## config.mk

```make
export PLATFORM = asap7
export DESIGN_NAME = act_vec_assembler
export DESIGN_NICKNAME = d
export VERILOG_FILES = /design/src/rtl/act_vec_assembler.sv
export SDC_FILE = /design/constraint.sdc
export NUM_CORES = 1
export LEC_CHECK = 0
export BUFFER_PORTS_ARGS = -buffer_cell BUFx2_ASAP7_75t_R
export CAP_MARGIN = 20
export CORE_ASPECT_RATIO = 0.5
export CORE_MARGIN = 2.5
export CORE_UTILIZATION = 66
export CORNER = WC
export CTS_BUF_LIST = BUFx4_ASAP7_75t_R BUFx8_ASAP7_75t_R
export CTS_CLUSTER_SIZE = 10
export DETAILED_ROUTE_END_ITERATION = 16
export PLACE_DENSITY_LB_ADDON = 0.1
export SLEW_MARGIN = 20
export SYNTH_ARGS = -nofsm -noshare
export SYNTH_HDL_FRONTEND = slang
export SYNTH_SLANG_ARGS = --single-unit
export TNS_END_PERCENT = 1
```

## constraint.sdc

```tcl
# times in ps, capacitances in fF
create_clock -name clk -period 760 [get_ports clk]
set_clock_uncertainty 15 [all_clocks]
set_input_delay 0 -clock clk [delete_from_list [all_inputs] [get_ports clk]]
set_output_delay 0 -clock clk [all_outputs]
set_load 10 [all_outputs]
```

## src/rtl/act_vec_assembler.sv

```systemverilog
`default_nettype none
//------------------------------------------------------------------------------
// Module   : act_vec_assembler
// Purpose  : Stream-to-vector activation buffer for one layer of N-input
//            float MAC/ReLU nodes. Collects W-bit words from a valid/ready
//            stream into N-word vectors held in two ping-pong banks and
//            presents the oldest complete vector in parallel.
// Ports    : clk        - clock, rising edge
//            rst_n      - asynchronous active-low reset
//            s_data     - incoming activation word
//            s_valid    - s_data valid
//            s_last     - final word of a vector (framing marker)
//            s_ready    - buffer accepts a word this cycle
//            m_vec      - assembled vector, word i at [i*W +: W] -> node Ai
//            m_valid    - m_vec holds a complete vector
//            m_ready    - node layer captures m_vec
//            frame_err  - one-cycle pulse per mis-framed word
//            frames_out - count of vectors handed off (wraps 0xFFFF -> 0)
// Revision : 1.0  initial release
//------------------------------------------------------------------------------
module act_vec_assembler #(
    parameter int N = 15,
    parameter int W = 32
) (
    input  logic           clk,
    input  logic           rst_n,
    input  logic [W-1:0]   s_data,
    input  logic           s_valid,
    input  logic           s_last,
    output logic           s_ready,
    output logic [N*W-1:0] m_vec,
    output logic           m_valid,
    input  logic           m_ready,
    output logic           frame_err,
    output logic [15:0]    frames_out
);

    localparam int            CW     = (N > 1) ? $clog2(N) : 1;
    localparam logic [CW-1:0] C_LAST = CW'(N - 1);

    // Storage: two banks of N words plus a full flag per bank.
    logic [N-1:0][W-1:0] r_bank [2];
    logic [1:0]          r_full;
    logic                r_wr_bank;
    logic                r_rd_bank;
    logic [CW-1:0]       r_wr_cnt;
    // Held low through reset and for the first edge after it, so s_ready
    // only rises once the block is clocked out of reset.
    logic                r_started;
    logic                r_frame_err;
    logic [15:0]         r_frames_out;

    logic w_beat;
    logic w_at_end;
    logic w_short;
    logic w_store;
    logic w_commit;
    logic w_long;
    logic w_release;

    // s_ready depends on registered state only; m_ready never reaches it.
    assign s_ready   = r_started && !r_full[r_wr_bank];
    assign m_valid   = r_full[r_rd_bank];
    assign m_vec     = r_bank[r_rd_bank];
    assign frame_err = r_frame_err;
    assign frames_out = r_frames_out;

    assign w_beat    = s_valid && s_ready;
    assign w_at_end  = (r_wr_cnt == C_LAST);
    // A marker before the last slot aborts the partial vector; the marked
    // word itself is discarded with it.
    assign w_short   = w_beat && s_last && !w_at_end;
    assign w_store   = w_beat && !w_short;
    assign w_commit  = w_beat && w_at_end;
    // Missing marker on the last slot is flagged but the vector still commits.
    assign w_long    = w_commit && !s_last;
    assign w_release = m_valid && m_ready;

    // Word storage. Writes only ever target a bank that is not full, so the
    // bank being presented on m_vec is never disturbed while m_valid is high.
    always_ff @(posedge clk or negedge rst_n) begin
        if (!rst_n) begin
            r_bank[0] <= '0;
            r_bank[1] <= '0;
        end else if (w_store) begin
            r_bank[r_wr_bank][r_wr_cnt] <= s_data;
        end
    end

    // Write pointer, slot counter and framing error pulse.
    always_ff @(posedge clk or negedge rst_n) begin
        if (!rst_n) begin
            r_started   <= 1'b0;
            r_wr_bank   <= 1'b0;
            r_wr_cnt    <= '0;
            r_frame_err <= 1'b0;
        end else begin
            r_started   <= 1'b1;
            r_frame_err <= w_short || w_long;
            if (w_short || w_commit) begin
                r_wr_cnt <= '0;
            end else if (w_store) begin
                r_wr_cnt <= r_wr_cnt + 1'b1;
            end
            if (w_commit) begin
                r_wr_bank <= ~r_wr_bank;
            end
        end
    end

    // Full flags, read pointer and hand-off counter. A commit and a release
    // in the same cycle always address different banks (writes go to empty
    // banks, releases to full ones), so both updates apply independently.
    always_ff @(posedge clk or negedge rst_n) begin
        if (!rst_n) begin
            r_full       <= 2'b00;
            r_rd_bank    <= 1'b0;
            r_frames_out <= 16'h0000;
        end else begin
            if (w_commit) begin
                r_full[r_wr_bank] <= 1'b1;
            end
            if (w_release) begin
                r_full[r_rd_bank] <= 1'b0;
                r_rd_bank         <= ~r_rd_bank;
                r_frames_out      <= r_frames_out + 16'h0001;
            end
        end
    end

endmodule
`default_nettype wire

```

==> results of run 1 <==
==> kinds of logic (layout without fill, tap and decap cells) <==
family	after synthesis	count (layout)	synth area share
simple gates	1537	1537	0.192
compound gates	1460	1460	0.211
flops	986	986	0.529
buf+inv	659	1209	0.0649
xor+xnor	13	13	0.00303
other cells	1	987	0.0000619
==> metrics by stage <==
step	cells	hold WS (ps)	area [um^2]	setup slack (ps)
final	6403	18.6	812	24.7
after global placement	6077	13.8	772	140
after CTS	6381	0.173	806	20.3
after global routing	6403	5.81	812	4.43
after floorplan	5642	-43.2	750	273
after detailed placement	6077	9.80	772	132
==> path summary, 6_finish.rpt <==
path / from / to / slack (ps) / cells after the start
worst max-delay path: r_rd_bank / m_vec[327] / 25 / 7
worst min-delay path: s_valid / frame_err / 19 / 6
worst max register to register: r_wr_bank / r_bank[419] / 111 / 5
worst min register to register: r_bank[695] / r_bank[695] / 66 / 1
max in group asynchronous: rst_n / r_bank[736] / 338 / 11
min in group asynchronous: rst_n / r_bank[55] / 31 / 8
==> per-layer routing <==
metal	wire, um	part of all wire
M7	0	0
M5	783	0.042
M3	9590	0.52
M2	5080	0.27
M4	3050	0.16
M6	16	0.00086
==> flip-flops by register name, indices dropped and copies added (netlist names) <==
name	flops
frame_err	1
frames_out	16
r_bank	960
r_full	2
r_rd_bank	1
r_started	1
r_wr_bank	1
r_wr_cnt	4
==> repair_timing <==
action                                 4_1_cts  5_1_grt
setup endpoints to repair                    6        0
hold buffers                               183        3
endpoints found under the hold margin     1358        8
==> power groups by stage <==
stage	Sequential, mW	Combinational [mW]	Clock, mW
after floorplan	1.39	0.410	0
after global placement	1.40	0.466	0
after detailed placement	1.41	0.475	0
after CTS	1.39	0.495	0.787
after global routing	1.39	0.529	0.830
final	1.39	0.507	0.795
==> Yosys cell counts, types with 8 or more instances <==
master	count	area share
XNOR2x2	9	0.0020
AOI21x1	289	0.048
BUFx4f	11	0.0018
BUFx2	342	0.035
OR4x1	11	0.0016
OA21x2	807	0.12
DFFASRHQNx1	986	0.53
AND4x1	8	0.0012
OR5x1	14	0.0023
NOR2x1	200	0.025
BUFx6f	9	0.0019
AND2x2	301	0.037
BUFx12f	12	0.0045
NAND2x1	782	0.097
AND3x1	135	0.017
OAI21x1	37	0.0061
OR3x1	78	0.0097
BUFx3	61	0.0076
AO21x1	323	0.040
INVx1	223	0.014
==> area by class of cell <==
| type | instances | area share |
|---|---|---|
| clock buffers | 119 | 0.0249 |
| clock inverters | 2 | 0.000215 |
| inverters | 224 | 0.0121 |
| multi-input cells | 3010 | 0.353 |
| flip-flops and latches | 986 | 0.460 |
| well taps | 211 | 0.00758 |
| tie cells | 987 | 0.0532 |
| repair buffers | 864 | 0.0882 |
==> worst register-to-register path, delay by kind of cell (launching register included) <==
family	cells	stage delay, ps
simple gates	2	192
flops	1	161
buf+inv	1	77
compound gates	2	170
==> impl_metrics.toml, run 1 <==
[status]
status = "completed"

[floorplan]
die_width_um = 51.3
die-height_um = 28.1
row_count = 84
core_area_um2 = 1050
start_util = 0.674
num_io_pins = 536
die_area_um2 = 1440

[job]
max-cap-violations = 0

[cells_and_area]
utilization = 0.774
multi_input_area_um2 = 287
n_fill_cell = 5073
area.growth.synth_to_final_pct = 14.9
nets = 6219
final_cell_mix = "TIEHIx1 (987), DFFASRHQNx1 (986), OA21x2 (807)"
final_common_cell = "TIEHIx1"
diodes = 0
seq_area_um2 = 374
drive_gt1_frac = 0.341

[worst_setup_path]
path_cells = "BUFx5 > BUFx16f > BUFx16f > BUFx3 > NAND2x1 > OA21x2 > BUFx2"
critPathMaxFanout = 45
cp_top_family = "buffers and inverters"
cp-end-kind = "primary output"
cp_common_cell = "BUFx16f"
critical-path-max-stage-delay_ps = 122
worstPathRequired_ps = 745
critical_path_class = "reg -> out"
worst_setup_path_start_kind = "flop"
critPathSlowestCell = "DFFASRHQNx1"
worstPathArrival_ps = 720
crit_buf_inv = 5

[grt]
grt_max_degree = 109
grt_overflow = 0
grt.m2_usage = 0.330
grt-busiest-layer = "M2"
grt_pass1_wl_um = 27300
grt_util_m4 = 0.0461
m3_usage = 0.322
grt_use_total = 0.150
grt_pass1_vias = 44782

[placed_design]
hpwl_um = 11800
globalplace.congestion = 0.586
port_buffers = 535

[sta]
relSlewSlack = 0.121
max_freq_mhz = 1360
grt_setup_unrepaired = "no"
drv_slew = 0
fin_crit_ps = 735
tightestPinTransition_ps = 281
fin_tns_setup_ps = 0
min_period_over_period = 0.968
setup_viol = 0
finalHoldViolations = 0

[route]
via_per_inst = 7.99
drt_iter0_markers = 1520
dr.pass1.iters = 7
wire_per_inst_um = 2.89
antenna_left = 0
drc_errors = 0
vias = 51137
wl_um = 18500

[power]
power_density_nw_per_um2 = 3310
power.clock.fraction = 0.296
leakage_nw = 9450
p_int_mw = 1.89
power_mw = 2.69
ir_drop_mv = 1.47
netSwitchingPower_uw = 787
p_seq_frac = 0.516
p_sw_frac = 0.293
pwr-share-comb = 0.189

[logic_synthesis]
syn-cell-area_um2 = 707
async_flop_share = 1.00
synth_cells = 4656
syn_area_per_cell_um2 = 0.152
synth_cell_types = 30
synth_seq_cells = 986
seq_area_frac_synth = 0.529
synth-main-ff-cell = "DFFASRHQNx1"
synth-warning-count = 1

[clock_tree]
numCtsBuffers = 109
clockBufferDepth = 3
postCtsSetupRepairBufs = 0
clk_pin_slew_ps = 21
clockRootBuffer = "BUFx8"
cts_max_level = 3
insertion_delay_ps = 144
cts_tree = "done"
cts.sinks = 986

[hold_path]
holdCritPathClass = "in -> reg"
Power figures use the tool's default switching activity.
==> run 2, diff against run 1 <==
- GPL_ROUTABILITY_DRIVEN: not set -> 0
- MAX_ROUTING_LAYER: not set -> M5
==> impl_metrics.toml, run 2 (same netlist as run 1, synthesis figures left out) <==
[route]
dr.pass1.iters = 4
antenna_left = 0
wl_m2_um = 5150
m4_wirelength_um = 2970
via_per_inst = 7.98
drc_errors = 0
wire_per_inst_um = 2.88
drt_iter0_markers = 1272
m3WireLength_um = 9610
wl_um = 18400
routed.top_layer = "M5"
vias = 51117

[power]
power_density_nw_per_um2 = 3320
leakage_nw = 9430
p_seq_frac = 0.514
power_mw = 2.70
ir_drop_mv = 1.48
netSwitchingPower_uw = 784
pwr-share-comb = 0.187
p_sw_frac = 0.291
power.clock.fraction = 0.299
p_int_mw = 1.90

[worst_setup_path]
worst_setup_path_start_kind = "flop"
cp-end-kind = "primary output"
worstPathArrival_ps = 718
critPathMaxFanout = 70
critical_path_class = "reg -> out"
worstPathRequired_ps = 745

[placed_design]
hpwl_um = 11600
numPlacedInstances = 6080
post-place-ws_ps = 152
port_buffers = 535

[grt]
grt_pass1_vias = 44542
grt_overflow = 0
grt_max_degree = 108
grt_use_total = 0.194
grt_pass1_wl_um = 27200

[sta]
fin_ws_ps = 27.5
relSlewSlack = 0.0893
tightestPinTransition_ps = 291
fin_crit_ps = 733
grt_setup_unrepaired = "no"
whs_ps = 8.48
max_freq_mhz = 1370
setup_viol = 0
drv_slew = 0
fin_tns_setup_ps = 0
finalHoldViolations = 0
min_period_over_period = 0.964

[cells_and_area]
multi_input_area_um2 = 287
final_common_cell = "TIEHIx1"
finalNonFillerCells = 6404
seq_area_um2 = 374
drive_gt1_frac = 0.341
largest_register_ffs = 960
area.growth.synth_to_final_pct = 14.8
top_register = "r_bank"
nets = 6216
final_cell_mix = "TIEHIx1 (987), DFFASRHQNx1 (986), OA21x2 (807)"
diodes = 0
n_fill_cell = 4963

[status]
status = "completed"

[floorplan]
start_util = 0.674
num_io_pins = 536
die_area_um2 = 1440
die_width_um = 51.3
die-height_um = 28.1
core_area_um2 = 1050
row_count = 84

[clock_tree]
cts.sinks = 986
clockBufferDepth = 3
clk_pin_slew_ps = 23
insertion_delay_ps = 148
cts_tree = "done"
cts_max_level = 3
numCtsBuffers = 109
clockRootBuffer = "BUFx8"

[job]
max-cap-violations = 0

[hold_path]
holdCritPathClass = "in -> reg"
run 2: final timing paths:
path / startpoint / endpoint / slack (ps) / cells after the start
setup / recovery: r_rd_bank / m_vec[475] / 27 / 7
hold / removal: s_data[21] / r_bank[693] / 8 / 6
setup reg to reg: r_wr_cnt[2] / r_bank[490] / 126 / 8
hold reg to reg: r_bank[525] / r_bank[525] / 66 / 1
max in group asynchronous: rst_n / r_bank[955] / 357 / 10
min in group asynchronous: rst_n / r_bank[55] / 9 / 7
run 2: power groups by stage:
stage	combinational, mW	clock [mW]	sequential [mW]
2_1_floorplan	0.410	0	1.39
3_3_place_gp	0.467	0	1.40
3_5_place_dp	0.475	0	1.41
4_1_cts	0.494	0.799	1.38
5_1_grt	0.526	0.842	1.39
6_report	0.505	0.805	1.39
run 2: metrics by stage:
stage,instance area [um^2],util
final,811,0.774
after global routing,811,0.774
after CTS,806,0.769
after detailed placement,772,0.736
after global placement,772,0.736
after floorplan,750,-
run 2: metal layers:
layer  vias to the layer above  global-route usage
M7                           -                   -
M2                       28349               0.330
M4                         725              0.0435
M1                       17138                   -
M5                           0              0.0317
M6                           0                   -
M3                        4905               0.323
run 2: worst max-delay path: stages (launching register included):
cell,delay [ps]
DFFASRHQNx1,129
BUFx5,100
BUFx6f,66
BUFx16f,48
BUFx16f,53
AND2x2,42
AOI21x1,23
BUFx2,73
run 2: what timing repair did:
action,CTS,global route
setup buffers,0,0
hold endpoints to repair,1457,27
hold buffers,183,1
setup endpoints to repair,0,17
run 2: final cells by class:
cell class,count,area share
sequential,986,0.461
multi-input combinational,3010,0.354
timing repair buffer,861,0.0868
tie,987,0.0532
clock buffer,124,0.0258
inverter,224,0.0121
tap,211,0.00758
clock inverter,1,0.0000719
==> run 3, diff against run 2 <==
- CTS_CLUSTER_DIAMETER: not set -> 5
- MAX_ROUTING_LAYER: M5 -> not set
==> impl_metrics.toml, run 3 (same netlist as run 1, synthesis figures left out) <==
[status]
status = "completed"

[floorplan]
start_util = 0.674
core_area_um2 = 1050
die-height_um = 28.1
num_io_pins = 536
row_count = 84
die_area_um2 = 1440
die_width_um = 51.3

[sta]
min_period_over_period = 0.988
fin_crit_ps = 751
tightestPinTransition_ps = 301
grt_setup_unrepaired = "no"
whs_ps = 12.5
relSlewSlack = 0.0608
drv_slew = 0
fin_ws_ps = 8.93
setup_viol = 0
max_freq_mhz = 1330
finalHoldViolations = 0
fin_tns_setup_ps = 0

[job]
max-cap-violations = 0

[cells_and_area]
top_register = "r_bank"
utilization = 0.774
drive_gt1_frac = 0.341
n_fill_cell = 5054
largest_register_ffs = 960
final_cell_mix = "TIEHIx1 (987), DFFASRHQNx1 (986), OA21x2 (807)"
finalNonFillerCells = 6399
area.growth.synth_to_final_pct = 14.9
design_area_um2 = 812
diodes = 0
final_common_cell = "TIEHIx1"
nets = 6218

[hold_path]
holdCritPathClass = "in -> reg"

[route]
dr.pass1.iters = 6
m4_wirelength_um = 3080
drc_errors = 0
wl_m2_um = 5090
wire_per_inst_um = 2.90
vias = 51269
drt_iter0_markers = 1451
antenna_left = 0
m3WireLength_um = 9640
wl_um = 18600
via_per_inst = 8.01

[clock_tree]
cts_tree = "done"
postCtsSetupRepairBufs = 0
cts.sinks = 986
clockRootBuffer = "BUFx8"
cts_max_level = 3
clockBufferDepth = 3
clk_pin_slew_ps = 22
insertion_delay_ps = 145
numCtsBuffers = 108

[grt]
grt_pass1_vias = 44765
grt_pass1_wl_um = 27400
grt_max_degree = 109
grt_use_total = 0.150
grt_overflow = 0

[power]
power_density_nw_per_um2 = 3310
ir_drop_mv = 1.37
leakage_nw = 9440
power_mw = 2.68

[worst_setup_path]
rrSetupSlack_ps = 110
worst_setup_path_start_kind = "flop"
cp-end-kind = "primary output"
cp_common_cell = "BUFx16f"
worstPathRequired_ps = 745
path_cells = "BUFx5 > BUFx16f > BUFx16f > BUFx3 > NAND2x1 > OA21x2 > BUFx2"
critPathSlowestCell = "DFFASRHQNx1"
critical-path-max-stage-delay_ps = 122
worstPathArrival_ps = 736
critical_path_class = "reg -> out"
critPathMaxFanout = 45

[placed_design]
numPlacedInstances = 6077
hpwl_um = 11800
dpl-instance-area_um2 = 772
post-place-ws_ps = 132
port_buffers = 535
==> run 3: cell types whose count changed in the layout (fill, tap and decap cells not counted), sizes merged <==
| cell | before | now |
|---|---|---|
| BUF | 985 | 981 |
| INV | 225 | 224 |
==> run 3: repair_timing <==
action                                  in CTS  in global routing
hold endpoints to repair                  1368                  8
hold buffers                               183                  2
endpoints found under the setup margin       7                  0
==> run 3: layer usage <==
metal | track usage | vias to the layer above | part of all wire
M1 | - | 17135 | -
M2 | 0.332 | 28301 | 0.27
M3 | 0.324 | 5087 | 0.52
M4 | 0.0456 | 729 | 0.17
M5 | 0.0321 | 17 | 0.040
M6 | 0 | 0 | 0.00097
M7 | 0 | - | 0
==> run 3: final timing paths <==
check,depth (start not counted),startpoint,endpoint
min in group asynchronous,8,rst_n,r_bank[55]
worst min register to register,1,r_bank[530],r_bank[530]
worst max-delay path,7,r_rd_bank,m_vec[327]
max in group asynchronous,11,rst_n,r_bank[822]
worst min-delay path,6,s_data[10],r_bank[330]
worst max register to register,5,r_wr_bank,r_bank[426]
==> run 3: worst max-delay path: cells and delay by family, from the launching register on <==
family | cells | cell delay (ps)
buffers and inverters | 5 | 319
DFF | 1 | 122
and+or+nand+nor | 1 | 50
AOI/OAI and AO/OA | 1 | 41
==> run 3: power by group <==
| group | switching (mW) | internal [mW] | total, mW | leakage [nW] |
|---|---|---|---|---|
| logic | 0.277 | 0.223 | 0.507 | 6320 |
| clock network | 0.391 | 0.399 | 0.791 | 380 |
| registers | 0.116 | 1.27 | 1.39 | 2740 |
==> run 3: layout make-up <==
cell class / instances / area [um^2] / area share
clock buffer: 117 / 20.2 / 0.0249
inverter: 224 / 9.86 / 0.0121
multi-input combinational: 3010 / 287 / 0.354
sequential: 986 / 374 / 0.460
tap: 211 / 6.15 / 0.00758
tie: 987 / 43.2 / 0.0532
timing repair buffer: 864 / 71.6 / 0.0882
